**src/rtl/mem_op_tracker.sv**
```systemverilog
// In-flight vector memory operation tracker: counts accepted loads/stores,
// retires them on VLSU done pulses and flags protocol violations.
module mem_op_tracker #(
  parameter int unsigned MaxOutstanding = 8,
  parameter int unsigned CntWidth       = $clog2(MaxOutstanding + 1)
) (
  input  logic                clk_i,
  input  logic                rst_ni,
  input  logic                flush_i,
  input  logic                issue_valid_i,
  input  logic                issue_ready_i,
  input  logic                issue_is_mem_i,
  input  logic                issue_is_load_i,
  input  logic                load_done_i,
  input  logic                store_done_i,
  output logic [CntWidth-1:0] load_cnt_o,
  output logic [CntWidth-1:0] store_cnt_o,
  output logic                full_o,
  output logic                idle_o,
  output logic                load_complete_o,
  output logic                store_complete_o,
  output logic                err_o
);

  localparam int unsigned TotWidth = CntWidth + 1;
  localparam logic [TotWidth-1:0] MaxTotal = TotWidth'(MaxOutstanding);

  logic [CntWidth-1:0] load_cnt_q, load_cnt_d;
  logic [CntWidth-1:0] store_cnt_q, store_cnt_d;
  logic                ld_pulse_q, ld_pulse_d;
  logic                st_pulse_q, st_pulse_d;
  logic                err_q, err_d;

  logic [TotWidth-1:0] total_q;
  logic                issue_ev, ld_issue_ev, st_issue_ev;
  logic                ld_done_acc, st_done_acc, issue_acc;

  assign total_q     = {1'b0, load_cnt_q} + {1'b0, store_cnt_q};
  assign issue_ev    = issue_valid_i & issue_ready_i & issue_is_mem_i;
  assign ld_issue_ev = issue_ev & issue_is_load_i;
  assign st_issue_ev = issue_ev & ~issue_is_load_i;

  // A done is legal against an empty counter only if a same-type issue
  // lands in the same cycle; that issue is then always accepted.
  assign ld_done_acc = load_done_i & ((load_cnt_q != '0) | ld_issue_ev);
  assign st_done_acc = store_done_i & ((store_cnt_q != '0) | st_issue_ev);
  assign issue_acc   = issue_ev & ((total_q < MaxTotal) | ld_done_acc | st_done_acc);

  always_comb begin
    load_cnt_d  = load_cnt_q;
    store_cnt_d = store_cnt_q;
    ld_pulse_d  = 1'b0;
    st_pulse_d  = 1'b0;
    err_d       = err_q;

    if (flush_i) begin
      load_cnt_d  = '0;
      store_cnt_d = '0;
      err_d       = 1'b0;
    end else begin
      load_cnt_d  = load_cnt_q + CntWidth'(ld_issue_ev & issue_acc)
                               - CntWidth'(ld_done_acc);
      store_cnt_d = store_cnt_q + CntWidth'(st_issue_ev & issue_acc)
                                - CntWidth'(st_done_acc);
      ld_pulse_d  = ld_done_acc;
      st_pulse_d  = st_done_acc;
      if ((load_done_i & ~ld_done_acc) | (store_done_i & ~st_done_acc) |
          (issue_ev & ~issue_acc)) begin
        err_d = 1'b1;
      end
    end
  end

  always_ff @(posedge clk_i or negedge rst_ni) begin
    if (!rst_ni) begin
      load_cnt_q  <= '0;
      store_cnt_q <= '0;
      ld_pulse_q  <= 1'b0;
      st_pulse_q  <= 1'b0;
      err_q       <= 1'b0;
    end else begin
      load_cnt_q  <= load_cnt_d;
      store_cnt_q <= store_cnt_d;
      ld_pulse_q  <= ld_pulse_d;
      st_pulse_q  <= st_pulse_d;
      err_q       <= err_d;
    end
  end

  assign load_cnt_o       = load_cnt_q;
  assign store_cnt_o      = store_cnt_q;
  assign full_o           = (total_q == MaxTotal);
  assign idle_o           = (load_cnt_q == '0) && (store_cnt_q == '0);
  assign load_complete_o  = ld_pulse_q;
  assign store_complete_o = st_pulse_q;
  assign err_o            = err_q;

endmodule

```
**config.mk**
```make
export PLATFORM = asap7
export DESIGN_NAME = mem_op_tracker
export DESIGN_NICKNAME = d
export VERILOG_FILES = /design/src/rtl/mem_op_tracker.sv
export SDC_FILE = /design/constraint.sdc
export NUM_CORES = 1
export LEC_CHECK = 0
export BUFFER_PORTS_ARGS = -buffer_cell BUFx2_ASAP7_75t_R
export CELL_PAD_IN_SITES_DETAIL_PLACEMENT = 1
export CELL_PAD_IN_SITES_GLOBAL_PLACEMENT = 2
export CORE_ASPECT_RATIO = 1.2
export CORE_MARGIN = 1
export CORE_UTILIZATION = 30
export CORNER = TC
export CTS_CLUSTER_DIAMETER = 50
export DETAILED_ROUTE_END_ITERATION = 8
export PLACE_DENSITY = 0.76
export SLEW_MARGIN = 20
export SYNTH_ARGS = -nofsm -noshare
export SYNTH_HDL_FRONTEND = slang
export SYNTH_SLANG_ARGS = --single-unit
```
**constraint.sdc**
```tcl
# times in ps, capacitances in fF
create_clock -name clk_i -period 445 [get_ports clk_i]
set_clock_uncertainty 10 [all_clocks]
set_input_delay 44.5 -clock clk_i [delete_from_list [all_inputs] [get_ports clk_i]]
set_output_delay 44.5 -clock clk_i [all_outputs]
set_load 2 [all_outputs]
```
==> Yosys cells after proc, flatten, opt, wreduce, memory -nomap -nowiden <==
Index checks and enable logic that the tools add are counted.
Widths: inputs -> output; s select.
{ "word_totals": {"register_bits": 11, "in_bits": 9, "out_inout_bits": 13} }
{ "classes": {"addsub": 5, "order_cmp": 1, "eq_ne": 1, "mux": 6, "bitwise": 22, "n_reduce_logical": 6} }
{ "op_table": {"columns": ["operator", "count"], "rows": [
  ["$and 1x1->1", 12],
  ["$add 4x1->4", 2],
  ["$logic_not 4->1", 2],
  ["$mux 4", 2],
  ["$reduce_bool 4->1", 2],
  ["$sub 4x1->4", 2],
  ["$or 1x1->1", 6],
  ["$add 4x4->5", 1],
  ["$eq 5x4->1 const B", 1],
  ["$lt 5x4->1 const B", 1],
  ["$mux 1", 4],
  ["$not 1->1", 4],
  ["$reduce_bool 2->1", 1],
  ["$logic_and 1x1->1", 1]
]} }

==> Depth between registers and ports, before layout <==
Gate-level depths: netlist of run 1.
{ "logic_depth": {"depth_word": 13, "ltp_mapped": 10} }

==> Least setup slack after synthesis of run 1 <==
Ideal clock, no wire load.
{ "synth_timing": {"path_kind": "reg2reg", "startpoint": "reg load_cnt_q[0], in the netlist load_cnt_o[0]", "endpoint": "reg load_cnt_q[2], in the netlist load_cnt_o[2]", "setup_time_ps": 18.9, "arrival_ps": 318.9, "required_time_ps": 416.1, "slack_ps": 97.2, "path_stages_with_launch": 10, "cell_sequence": "DFFASRHQNx1 -> AND4x2 -> OAI21x1 -> AOI22x1 -> AND2x4 -> OR3x2 -> FAx1 -> XNOR2x2 -> XNOR2x2 -> AND2x2"} }
{ "synth_between": {"elab_chain_len": 10, "elab_cells_between_ends": 12} }
{ "synth_lines": {"columns": ["element", "line", "text"], "rows": [
  ["start, declared", "28", "logic [CntWidth-1:0] load_cnt_q, load_cnt_d;"],
  ["start signal, assigned", "82", "load_cnt_q <= load_cnt_d;"],
  ["branches (longest 8 deep; another with $add 4x4->5)", null, null],
  ["$sub 4x1->4 *", "62", "- CntWidth'(ld_done_acc);"],
  ["$mux 4 *", "56", "if (flush_i) begin"],
  ["via load_cnt_d[2]", "28", null]
]} }
Mark *: on every way through the listed nets, which the timed path passes.
A chain may end at the register's enable or synchronous reset.

==> Worst setup path after layout of run 1 <==
{ "layout_timing": {"startpoint": "reg store_cnt_q[2], in the netlist store_cnt_o[2]", "endpoint": "reg store_cnt_q[2], in the netlist store_cnt_o[2]"} }
{ "layout_between": {"elab_chain_len": 9, "elab_cells_between_ends": 12} }
{ "layout_lines": {"columns": ["element", "line", "text"], "rows": [
  ["start, declared", "29", "logic [CntWidth-1:0] store_cnt_q, store_cnt_d;"],
  ["start signal, assigned", "83", "store_cnt_q <= store_cnt_d;"],
  ["$add 4x4->5 / $reduce_bool 4->1 (equally long branches)", "38, 46", null],
  ["$lt 5x4->1 / $or 1x1->1 (equally long branches)", "47, 46", null],
  ["$or 1x1->1 / $and 1x1->1 (equally long branches)", "47, 46", null],
  ["$or 1x1->1", "47", "assign issue_acc = issue_ev & ((total_q < MaxTotal) | ld_done_acc | st_done_acc);"],
  ["$and 1x1->1", "47", null],
  ["$and 1x1->1", "63", "store_cnt_d = store_cnt_q + CntWidth'(st_issue_ev & issue_acc)"],
  ["$add 4x1->4", "63", null],
  ["$sub 4x1->4 *", "64", "- CntWidth'(st_done_acc);"],
  ["$mux 4 *", "56", null],
  ["via store_cnt_d[2]", "29", null]
]} }
The timed path passes the listed nets; every way through them passes the cells marked *.

==> results of run 1 <==
-- worst reg2reg max path, stage by stage (launching register included) --
cell and delay (ps):
DFFASRHQNx1_ASAP7_75t_R 91, AND4x2_ASAP7_75t_R 39, OAI21x1_ASAP7_75t_R 17, AND3x4_ASAP7_75t_R 38, NOR2x2_ASAP7_75t_R 14, OR3x2_ASAP7_75t_R 39
FAx1_ASAP7_75t_R 25, XNOR2x2_ASAP7_75t_R 43, XNOR2x2_ASAP7_75t_R 28, AND2x2_ASAP7_75t_R 19
-- power groups by stage --
stage                     Clock (mW)  Combinational, mW  Sequential (mW)
after detailed placement           0              0.159           0.0585
final                         0.0272              0.158           0.0574
after CTS                     0.0274              0.160           0.0578
after floorplan                    0              0.154           0.0459
after global placement             0              0.157           0.0583
after global routing          0.0281              0.166           0.0590
-- kinds of logic (layout without fill, tap and decap cells) --
logic type | after synthesis | after routing | synth area share
flops | 11 | 11 | 0.307
simple gates | 35 | 35 | 0.283
compound gates | 18 | 18 | 0.161
other cells | 1 | 11 | 0.00322
xor+xnor | 9 | 9 | 0.108
fa+ha+maj | 3 | 3 | 0.0397
buf+inv | 21 | 43 | 0.0986
-- repair_timing --
action / 4_1_cts / 5_1_grt
resized for setup: 0 / 0
hold buffers: 2 / 0
hold endpoints to repair: 12 / 0
-- area by class of cell --
| cell class | instances | area, µm² | share of cell area |
|---|---|---|---|
| Tie cell | 11 | 0.481 | 0.0282 |
| Multi-Input combinational cell | 65 | 8.05 | 0.471 |
| Clock buffer | 4 | 0.423 | 0.0248 |
| Tap cell | 54 | 1.57 | 0.0922 |
| Sequential cell | 11 | 4.17 | 0.244 |
| Timing Repair Buffer | 23 | 1.68 | 0.0982 |
| Inverter | 16 | 0.700 | 0.0410 |
-- how the worst max path moves through the flow --
stage                        start        endpoint  slack, ps  cells after the start
floorplan            load_cnt_o[0]   load_cnt_o[2]         97                      9
global placement    store_cnt_o[2]  store_cnt_o[2]         77                      9
detailed placement  store_cnt_o[2]  store_cnt_o[2]         70                      9
CTS                 store_cnt_o[0]   load_cnt_o[2]         67                      9
global route        store_cnt_o[2]  store_cnt_o[2]         58                      9
finish              store_cnt_o[2]  store_cnt_o[2]         69                      9
-- flip-flops by register name, indices dropped and copies added, names as in the netlist --
register / flops
load_cnt_o: 4
store_cnt_o: 4
err_o: 1
load_complete_o: 1
store_complete_o: 1
-- through the flow --
step | power [mW] | util | std cells | hold slack (ps)
2_1_floorplan | 0.200 | - | 108 | 13.3
3_3_place_gp | 0.215 | 0.371 | 178 | 39.5
3_5_place_dp | 0.218 | 0.371 | 178 | 40.1
4_1_cts | 0.245 | 0.384 | 184 | 5.23
5_1_grt | 0.253 | 0.384 | 184 | 5.56
6_report | 0.242 | 0.384 | 184 | 5.10
-- per-layer routing --
layer,vias to the layer above,share of wire
M6,0,0
M7,-,0
M5,0,0.047
M1,377,-
M2,528,0.35
M4,11,0.073
M3,39,0.53
-- placed cells by master, fill, tap and decap left out, drive strengths merged --
cell type / count
OA211: 2
AO22: 1
TIEHI: 11
AND2: 8
XOR2: 2
INV: 16
AO21: 3
BUF: 27
OR5: 1
AO221: 1
NAND2: 3
NOR2: 2
MAJ: 1
AOI21: 1
OAI22: 1
FA: 2
OA21: 2
AOI22: 1
OAI21: 4
NOR3: 1
AND5: 2
XNOR2: 7
AND4: 5
AND3: 10
OA22: 1
AOI211: 1
NAND3: 1
OR3: 2
DFFASRHQN: 11
==> impl_metrics.tcl, run 1 <==
set metrics [dict create \
    run_status "finished, final reports clean" \
    finalSetupViolations 0 \
    globalRouteTotalUtil 0.0483 \
    synth-seq-cells 11 \
    dp.final_hpwl_um 233 \
    detail-route-antenna-nets 0 \
    p_comb_frac 0.651 \
    critical_path_class "register to register" \
    detailroute.via_count 955 \
    initial_util 0.306 \
    synth_seq_area_share 0.307 \
    m3_usage_grt 0.104 \
    synth_most_common_cell "INVx1_ASAP7_75t_R" \
    cts_root_buf "BUFx2_ASAP7_75t_R" \
    cts.path.max_buffers 2 \
    finish.instance_area_um2 17.1 \
    global_route.peak_usage_layer "M3" \
    cp_num_buf_inv 0 \
    power.density_cell_area_mw_per_mm2 14200 \
    detailroute.wirelength.m3_um 144 \
    worst-path-max-fanout 9 \
    critical_path_arrival_ps 394 \
    cts_tree "done" \
    cts_setup_buffers 0 \
    ir_worst_vdd_mv 1.55 \
    vias_per_cell 5.19 \
    grt_max_degree 12 \
    cellLeakagePower_nw 11.8 \
    detail_route.wl_per_cell_um 1.49 \
    worstReg2RegEnd "store_cnt_o[2]" \
    floorplan.die.height_um 9.38 \
    achievable-frequency_mhz 2660 \
    p_sw_frac 0.417 \
    min_period_ps 376 \
    grt_pass1_wl_um 463 \
    place.port_buffers 21 \
    floorplan.io_pins 22 \
    worst_ep_required_time_ps 463 \
    timing.slew.headroom 0.758 \
    crit_path_slowest_cell "DFFASRHQNx1_ASAP7_75t_R" \
    netlist_area_um2 13.6 \
    antenna_fix_cells 0 \
    path_clk_slew_ps 25 \
    path_common_cell "XNOR2x2_ASAP7_75t_R" \
    rsz0062_at_grt "no" \
    finalHoldViolations 0 \
    drt_iter0_drc 10 \
    rows 27 \
    max_cap_viol_count 0 \
    synth.yosys.warnings 1 \
    timing.reg2reg.setup_slack_ps 69 \
    clock_sink_count 11 \
    synthTopCellsByArea "DFFASRHQNx1_ASAP7_75t_R 31%, XNOR2x2_ASAP7_75t_R 5.9%, INVx1_ASAP7_75t_R 5.1%, AND2x2_ASAP7_75t_R 4.5%, AND3x1_ASAP7_75t_R 3.9%" \
    cts_inserted_buffers 3 \
    synthesis.instances 98 \
    path_delay_family "simple AND/OR/NAND/NOR gates" \
    m4_usage 0.0152 \
    design.final.nets 142 \
    transition_time_of_the_tightest_slew_check_pin_ps 77.5 \
    routed-wl-m4_um 20 \
    chipWidth_um 8.15 \
    syn_avg_cell_area_um2 0.139 \
    timing.critical_path.cells "AND4x2 > OAI21x1 > AND3x4 > NOR2x2 > OR3x2 > FAx1 > XNOR2x2 > XNOR2x2 > AND2x2" \
    grt_remaining_overflow 0 \
    async_reset_ff_frac 1.00 \
    critical_path.endpoint_type "register" \
    holdCritPathClass "input pin to asynchronous set/reset pin" \
    seq_power_share 0.237 \
    count_of_tritonroute_iterations_in_the_first_routing_pass 2 \
    worstSkewPairLatency_ps 42 \
    route.final.wire_length_um 274 \
    post_route_setup_tns_ps 0 \
    grt.m2_usage 0.0894 \
    floorplan.core_area_um2 44.5 \
    yosysTopAreaCellShare 0.307 \
    period_share 0.844 \
    yosysTopAreaCell "DFFASRHQNx1_ASAP7_75t_R" \
    area_growth_pct 25.5 \
    m2Wirelength_um 95 \
    slowest_delay_ps 91 \
    gp_congestion 0.483 \
    synth.top_cells.by_count "16 x INVx1_ASAP7_75t_R, 11 x DFFASRHQNx1_ASAP7_75t_R, 7 x AND2x2_ASAP7_75t_R" \
    post_synth_num_cell_types 36 \
    reg2reg_from "store_cnt_o[2]" \
    netSwitchingPower_uw 101 \
    main_flop_type_after_synthesis "DFFASRHQNx1_ASAP7_75t_R" \
    placed_area_um2 16.5 \
    layout.filler_cells 287 \
    reg2reg_depth 9 \
    fraction_of_layout_instances_using_a_drive_strength_above_1 0.462 \
    final_max_slew_viol_count 0 \
    pwr-share-clk 0.112 \
    crit_path_start_kind "register" \
    cts.htree.levels 1 \
    final.setup.worst_slack_ps 69.2 \
    remaining_drc_errors 0 \
    first_global_vias 1016 \
    design.die.area_um2 76.4 \
    place_ws_ps 69.8 \
    internal_power_uw 141 \
]
(Power assumes the default switching activity.)
==> run 2: changes to the inputs <==
--- a/config.mk
+++ b/config.mk
@@ -5,6 +5,7 @@
 export SDC_FILE = /design/constraint.sdc
 export NUM_CORES = 1
 export LEC_CHECK = 0
+export ABC_AREA = 1
 export BUFFER_PORTS_ARGS = -buffer_cell BUFx2_ASAP7_75t_R
 export CELL_PAD_IN_SITES_DETAIL_PLACEMENT = 1
 export CELL_PAD_IN_SITES_GLOBAL_PLACEMENT = 2
@@ -14,7 +15,7 @@
 export CORNER = TC
 export CTS_CLUSTER_DIAMETER = 50
 export DETAILED_ROUTE_END_ITERATION = 8
-export PLACE_DENSITY = 0.76
+export PLACE_DENSITY = 0.79
 export SLEW_MARGIN = 20
 export SYNTH_ARGS = -nofsm -noshare
 export SYNTH_HDL_FRONTEND = slang
==> constraint.sdc (replaced) <==
# times in ps, capacitances in fF
create_clock -name clk_i -period 340 [get_ports clk_i]
set_clock_uncertainty 10 [all_clocks]
set_input_delay 34 -clock clk_i [delete_from_list [all_inputs] [get_ports clk_i]]
set_output_delay 34 -clock clk_i [all_outputs]
set_load 2 [all_outputs]
==> run 2 against run 1 <==
Net effect:
- the flow now finishes with violations (negative setup slack)
- sequential power rose by 19%
- critical path depth up 3
- clock power is 8.8% lower
- synthesized area is 19% higher
- worst hold slack improved by 2.0 ps
- sequential share of layout area shrank 5.6 points
- cell count grew 34%
- setup slack worse by 84 ps
- critical path type unchanged
- critical endpoint unchanged
==> impl_metrics.tcl, run 2 <==
set metrics [dict create \
    place_ws_ps -16.0 \
    main_flop_type_after_synthesis "DFFASRHQNx1_ASAP7_75t_R" \
    period_share 1.04 \
    route.final.wire_length_um 332 \
    grt_pass1_wl_um 577 \
    synthTopCellsByArea "DFFASRHQNx1_ASAP7_75t_R 26%, INVx1_ASAP7_75t_R 7.8%, AOI21x1_ASAP7_75t_R 6.5%, NOR2x1_ASAP7_75t_R 5.9%, OAI21x1_ASAP7_75t_R 5.7%" \
    critical_path_class "register to register" \
    transition_time_of_the_tightest_slew_check_pin_ps 54.7 \
    pwr-share-clk 0.055 \
    gp_congestion 0.516 \
    layout.filler_cells 365 \
    mostFrequentLayoutCell "INVx1_ASAP7_75t_R" \
    detailroute.via_count 1180 \
    placed_area_um2 21.1 \
    finalSetupViolations 3 \
    worst_ep_required_time_ps 353 \
    timing.reg2reg.setup_slack_ps -15 \
    fraction_of_layout_instances_using_a_drive_strength_above_1 0.431 \
    yosysTopAreaCellShare 0.257 \
    netlist_area_um2 16.2 \
    p_sw_frac 0.469 \
    critical_path_arrival_ps 368 \
    floorplan.io_pins 22 \
    post_synth_num_cell_types 36 \
    chipWidth_um 8.72 \
    synth.yosys.warnings 1 \
    grt_max_degree 12 \
    clock_sink_count 11 \
    globalRouteTotalUtil 0.0516 \
    rows 29 \
    ir_worst_vdd_mv 2.94 \
    finalHoldViolations 0 \
    detailroute.wirelength.m3_um 195 \
    cts_inserted_buffers 3 \
    routed-wl-m4_um 15 \
    cellLeakagePower_nw 16.2 \
    first_global_vias 1343 \
    grt_remaining_overflow 0 \
    initial_util 0.312 \
    cts.path.max_buffers 2 \
    floorplan.core_area_um2 52.0 \
    seq_power_share 0.151 \
    violations "negative setup slack" \
    achievable-frequency_mhz 2820 \
    final.setup.worst_slack_ps -14.7 \
    final_max_slew_viol_count 0 \
    detail_route.wl_per_cell_um 1.35 \
    cts_tree "done" \
    post_route_setup_tns_ps -26.9 \
    timing.slew.headroom 0.829 \
    antenna_fix_cells 0 \
    rsz0062_at_grt "yes" \
    mostFrequentLayoutCells "28 x INVx1_ASAP7_75t_R, 26 x BUFx2_ASAP7_75t_R, 26 x BUFx3_ASAP7_75t_R" \
    netSwitchingPower_uw 211 \
    worst-path-max-fanout 4 \
    design.final.nets 200 \
    cts.htree.levels 1 \
    synth-seq-cells 11 \
    yosysTopAreaCell "DFFASRHQNx1_ASAP7_75t_R" \
    syn_avg_cell_area_um2 0.125 \
    floorplan.die.height_um 10.1 \
    cell_depth_of_the_worst_hold_path 2 \
    vias_per_cell 4.80 \
    p_comb_frac 0.794 \
    finish.instance_area_um2 22.2 \
    capture_endpoint_of_the_worst_hold_path "load_cnt_o[3]" \
    holdCritPathClass "input pin to register" \
    reg2reg_from "load_cnt_o[2]" \
    place.port_buffers 21 \
    async_reset_ff_frac 1.00 \
    max_cap_viol_count 0 \
    area_growth_pct 36.4 \
    postLayoutCoreUtil 0.426 \
    reg2reg_depth 12 \
    power.density_cell_area_mw_per_mm2 20300 \
    synthesis.instances 130 \
    min_period_ps 355 \
    synth.top_cells.by_count "29 x INVx1_ASAP7_75t_R, 11 x DFFASRHQNx1_ASAP7_75t_R, 11 x NOR2x1_ASAP7_75t_R" \
    path_clk_slew_ps 21 \
    m2Wirelength_um 108 \
    worstSkewPairLatency_ps 40 \
    count_of_tritonroute_iterations_in_the_first_routing_pass 2 \
    dp.final_hpwl_um 295 \
    remaining_drc_errors 0 \
    cts_root_buf "BUFx2_ASAP7_75t_R" \
    detail-route-antenna-nets 0 \
    fin_total_pwr_uw 451 \
    drt_iter0_drc 2 \
    run_status "finished with violations" \
    internal_power_uw 239 \
    worstReg2RegEnd "store_cnt_o[2]" \
    hold_path.startpoint "flush_i" \
    synth_most_common_cell "INVx1_ASAP7_75t_R" \
    synth_seq_area_share 0.257 \
    crit_path_start_kind "register" \
    critical_path.endpoint_type "register" \
    design.die.area_um2 87.7 \
]
[run 2: cell count changes after synthesis, sizes merged, moves of 7 or more]
cell and change:
AND3 -7, AOI21 +8, INV +15, NAND2 +8, NOR2 +11
[run 2: worst max path at each step]
stage | endpoint | cells after the start | startpoint
after global routing | store_cnt_o[2] | 12 | load_cnt_o[2]
after global placement | store_cnt_o[2] | 12 | load_cnt_o[1]
after floorplan | store_cnt_o[2] | 11 | store_cnt_o[3]
after CTS | store_cnt_o[2] | 12 | load_cnt_o[2]
after detailed placement | store_cnt_o[2] | 12 | load_cnt_o[2]
final | store_cnt_o[2] | 12 | load_cnt_o[2]
[run 2: power by group through the flow]
stage                     registers (mW)  logic, mW  clock network [mW]
after floorplan                   0.0614      0.270                   0
after global placement            0.0701      0.331                   0
after detailed placement          0.0703      0.338                   0
after CTS                         0.0683      0.360              0.0252
after global routing              0.0693      0.377              0.0266
final                             0.0681      0.358              0.0248
[run 2: cells by family after synthesis]
kind of cell,after synthesis,synth area share
DFF,11,0.257
AOI/OAI and AO/OA,28,0.206
other,1,0.00269
adders and majority gates,2,0.0251
buffers and inverters,38,0.136
xor gates and xnor gates,6,0.0592
and+or+nand+nor,44,0.314
[run 2: through the flow]
stage | std cells | hold WS (ps)
floorplan | 140 | 2.84
global placement | 234 | 28.6
detailed placement | 234 | 28.9
CTS | 246 | 6.37
global route | 246 | 6.65
finish | 246 | 7.12
[run 2: layer usage]
metal  vias up  track usage  part of all wire
M2         629       0.0884              0.33
M1         500            -                 -
M3          39        0.129              0.59
M7           -            0                 0
M6           0            0                 0
M5           0       0.0167             0.039
M4          12       0.0116             0.045
[run 2: area by class of cell]
| cell class | count | area [µm²] | area share |
|---|---|---|---|
| timing repair buffer | 51 | 4.32 | 0.195 |
| clock buffer | 4 | 0.292 | 0.0132 |
| tie | 11 | 0.481 | 0.0217 |
| tap | 58 | 1.69 | 0.0763 |
| inverter | 31 | 1.40 | 0.0632 |
| sequential | 11 | 4.17 | 0.188 |
| multi-input combinational | 80 | 9.81 | 0.443 |
[run 2: critical path: stages (launching register included)]
cell,delay (ps)
DFFASRHQNx1_ASAP7_75t_R,78
NOR2x2_ASAP7_75t_R,25
BUFx3_ASAP7_75t_R,24
AOI21x1_ASAP7_75t_R,13
OAI21x1_ASAP7_75t_R,17
AOI21x1_ASAP7_75t_R,23
OAI21x1_ASAP7_75t_R,17
INVx2_ASAP7_75t_R,13
NAND2x2_ASAP7_75t_R,11
FAx1_ASAP7_75t_R,25
XNOR2x2_ASAP7_75t_R,43
AOI21x1_ASAP7_75t_R,12
OA21x2_ASAP7_75t_R,23
[run 2: what timing repair did]
action / in CTS / in global routing
setup endpoints to repair: 4 / 5
hold buffers: 2 / 0
cloned: 0 / 0
endpoints found under the hold margin: 11 / 0
setup buffers: 6 / 1
pin swaps: 7 / 4
gates resized for setup: 1 / 2
==> run 3: changes to the inputs <==
--- a/config.mk
+++ b/config.mk
@@ -9,7 +9,6 @@
 export BUFFER_PORTS_ARGS = -buffer_cell BUFx2_ASAP7_75t_R
 export CELL_PAD_IN_SITES_DETAIL_PLACEMENT = 1
 export CELL_PAD_IN_SITES_GLOBAL_PLACEMENT = 2
-export CORE_ASPECT_RATIO = 1.2
 export CORE_MARGIN = 1
 export CORE_UTILIZATION = 30
 export CORNER = TC
==> run 3 against run 2 <==
Net effect:
- the flow still finishes with violations (negative setup slack)
- design area grew 1.1%
- clock-buffer cell count unchanged
- cell count unchanged
- routed wire length rose by 1.5%
- worst hold slack worse by 1.5 ps
- maximum frequency grew 2.3%
- first-iteration DRC count rose to 4.0 times the previous value
- sequential share of layout area fell by 0.20 points
- via count grew 3.7%
- global-route usage up 0.088 points
- largest cell class unchanged
==> impl_metrics.tcl, run 3 (synthesis results as in run 2) <==
set metrics [dict create \
    violations "negative setup slack" \
    place.port_buffers 21 \
    capture_endpoint_of_the_worst_hold_path "store_cnt_o[3]" \
    postLayoutCoreUtil 0.438 \
    worst-path-max-fanout 3 \
    path_clk_slew_ps 23 \
    first_global_vias 1314 \
    worst_ep_required_time_ps 355 \
    clock_sink_count 11 \
    critical_path_class "register to register" \
    area_growth_pct 37.9 \
    drt_iter0_drc 8 \
    vias_per_cell 4.98 \
    internal_power_uw 247 \
    design.final.nets 206 \
    m2Wirelength_um 131 \
    rsz0062_at_grt "yes" \
    final_max_slew_viol_count 0 \
    route.final.wire_length_um 337 \
    mostFrequentLayoutCells "34 x BUFx3_ASAP7_75t_R, 28 x INVx1_ASAP7_75t_R, 26 x BUFx2_ASAP7_75t_R" \
    timing.reg2reg.setup_slack_ps -7 \
    detail_route.wl_per_cell_um 1.37 \
    cts_tree "done" \
    fraction_of_layout_instances_using_a_drive_strength_above_1 0.448 \
    dp.final_hpwl_um 301 \
    min_period_ps 347 \
    initial_util 0.317 \
    globalRouteTotalUtil 0.0525 \
    fin_hold_ws_ps 5.59 \
    floorplan.io_pins 22 \
    p_sw_frac 0.464 \
    final_cell_count_no_fill 246 \
    seq_power_share 0.147 \
    reg2reg_from "load_cnt_o[2]" \
    grt_remaining_overflow 0 \
    power.density_cell_area_mw_per_mm2 20600 \
    pwr-share-clk 0.054 \
    grt_pass1_wl_um 582 \
    detail-route-antenna-nets 0 \
    max_cap_viol_count 0 \
    hold_path.startpoint "flush_i" \
    remaining_drc_errors 0 \
    layout.filler_cells 373 \
    critical_path_arrival_ps 362 \
    period_share 1.02 \
    crit_path_start_kind "register" \
    design.die.area_um2 87.6 \
    detailroute.wirelength.m3_um 181 \
    dp.cells 232 \
    cellLeakagePower_nw 16.7 \
    rows 26 \
    mostFrequentLayoutCell "BUFx3_ASAP7_75t_R" \
    ir_worst_vdd_mv 3.02 \
    top_sig_layer "M5" \
    cts_root_buf "BUFx2_ASAP7_75t_R" \
    transition_time_of_the_tightest_slew_check_pin_ps 55.4 \
    place_ws_ps -21.8 \
    floorplan.core_area_um2 51.2 \
    achievable-frequency_mhz 2880 \
    run_status "finished with violations" \
    netSwitchingPower_uw 214 \
    holdCritPathClass "input pin to register" \
    worstSkewPairLatency_ps 41 \
    detailroute.via_count 1224 \
    critical_path.endpoint_type "register" \
    floorplan.die.height_um 9.36 \
    count_of_tritonroute_iterations_in_the_first_routing_pass 2 \
    finalSetupViolations 3 \
    p_comb_frac 0.800 \
    worstReg2RegEnd "store_cnt_o[2]" \
    timing.slew.headroom 0.827 \
    gp_congestion 0.530 \
    cts.htree.levels 1 \
    antenna_fix_cells 0 \
    chipWidth_um 9.36 \
    routed-wl-m4_um 10 \
    grt_max_degree 12 \
    finalHoldViolations 0 \
    reg2reg_depth 11 \
    final.setup.worst_slack_ps -6.92 \
    cell_depth_of_the_worst_hold_path 2 \
    cts_inserted_buffers 3 \
    cts.path.max_buffers 2 \
]
-- run 3: cell types whose count changed in the layout (fill, tap and decap cells not counted) --
cell,delta
BUFx3_ASAP7_75t_R,+8
BUFx6f_ASAP7_75t_R,-2
-- run 3: worst max path at each step --
stage / startpoint / endpoint / slack (ps) / depth (start not counted)
floorplan: store_cnt_o[3] / store_cnt_o[2] / -4 / 11
global placement: load_cnt_o[2] / store_cnt_o[2] / -12 / 12
detailed placement: load_cnt_o[2] / store_cnt_o[2] / -22 / 12
CTS: load_cnt_o[2] / store_cnt_o[2] / -15 / 12
global route: load_cnt_o[2] / store_cnt_o[2] / -24 / 12
finish: load_cnt_o[2] / store_cnt_o[2] / -7 / 11
-- run 3: final cells by class --
| class | count | area, µm² | share of cell area |
|---|---|---|---|
| flip-flops and latches | 11 | 4.17 | 0.186 |
| well taps | 52 | 1.52 | 0.0677 |
| clock buffers | 4 | 0.292 | 0.0130 |
| tie cells | 11 | 0.481 | 0.0215 |
| multi-input cells | 80 | 9.81 | 0.438 |
| repair buffers | 57 | 4.72 | 0.211 |
| inverters | 31 | 1.40 | 0.0625 |
-- run 3: power by group through the flow --
stage | sequential [mW] | combinational, mW | clock, mW
2_1_floorplan | 0.0614 | 0.270 | 0
3_3_place_gp | 0.0690 | 0.339 | 0
3_5_place_dp | 0.0694 | 0.347 | 0
4_1_cts | 0.0680 | 0.372 | 0.0254
5_1_grt | 0.0693 | 0.389 | 0.0263
6_report | 0.0677 | 0.369 | 0.0248
-- run 3: per-layer routing --
metal | vias up | track usage
M1 | 512 | -
M2 | 665 | 0.105
M3 | 34 | 0.116
M4 | 13 | 0.00985
M5 | 0 | 0.0225
M6 | 0 | 0
M7 | - | 0
-- run 3: worst max-delay path, stage by stage, from the launching register on --
cell	delay, ps
DFFASRHQNx1_ASAP7_75t_R	79
BUFx3_ASAP7_75t_R	31
AND4x2_ASAP7_75t_R	19
AO21x2_ASAP7_75t_R	32
NAND2x2_ASAP7_75t_R	18
OAI21x1_ASAP7_75t_R	15
INVx2_ASAP7_75t_R	13
NAND2x2_ASAP7_75t_R	11
FAx1_ASAP7_75t_R	25
XNOR2x2_ASAP7_75t_R	44
AOI21x1_ASAP7_75t_R	12
OA21x2_ASAP7_75t_R	23
-- run 3: timing repair --
item,4_1_cts,5_1_grt
pin swaps,16,9
endpoints found under the hold margin,11,0
resized for setup,1,1
setup buffers,9,1
hold buffers,2,0
setup endpoints to repair,3,5
-- run 3: metrics by stage --
stage / cell area, µm² / TNS, ps / power, mW
after floorplan: 16.7 / -3.90 / 0.331
after global placement: 21.2 / -13.0 / 0.408
after detailed placement: 21.2 / -32.1 / 0.416
after CTS: 22.5 / -37.5 / 0.466
after global routing: 22.4 / -69.6 / 0.484
final: 22.4 / -16.1 / 0.462
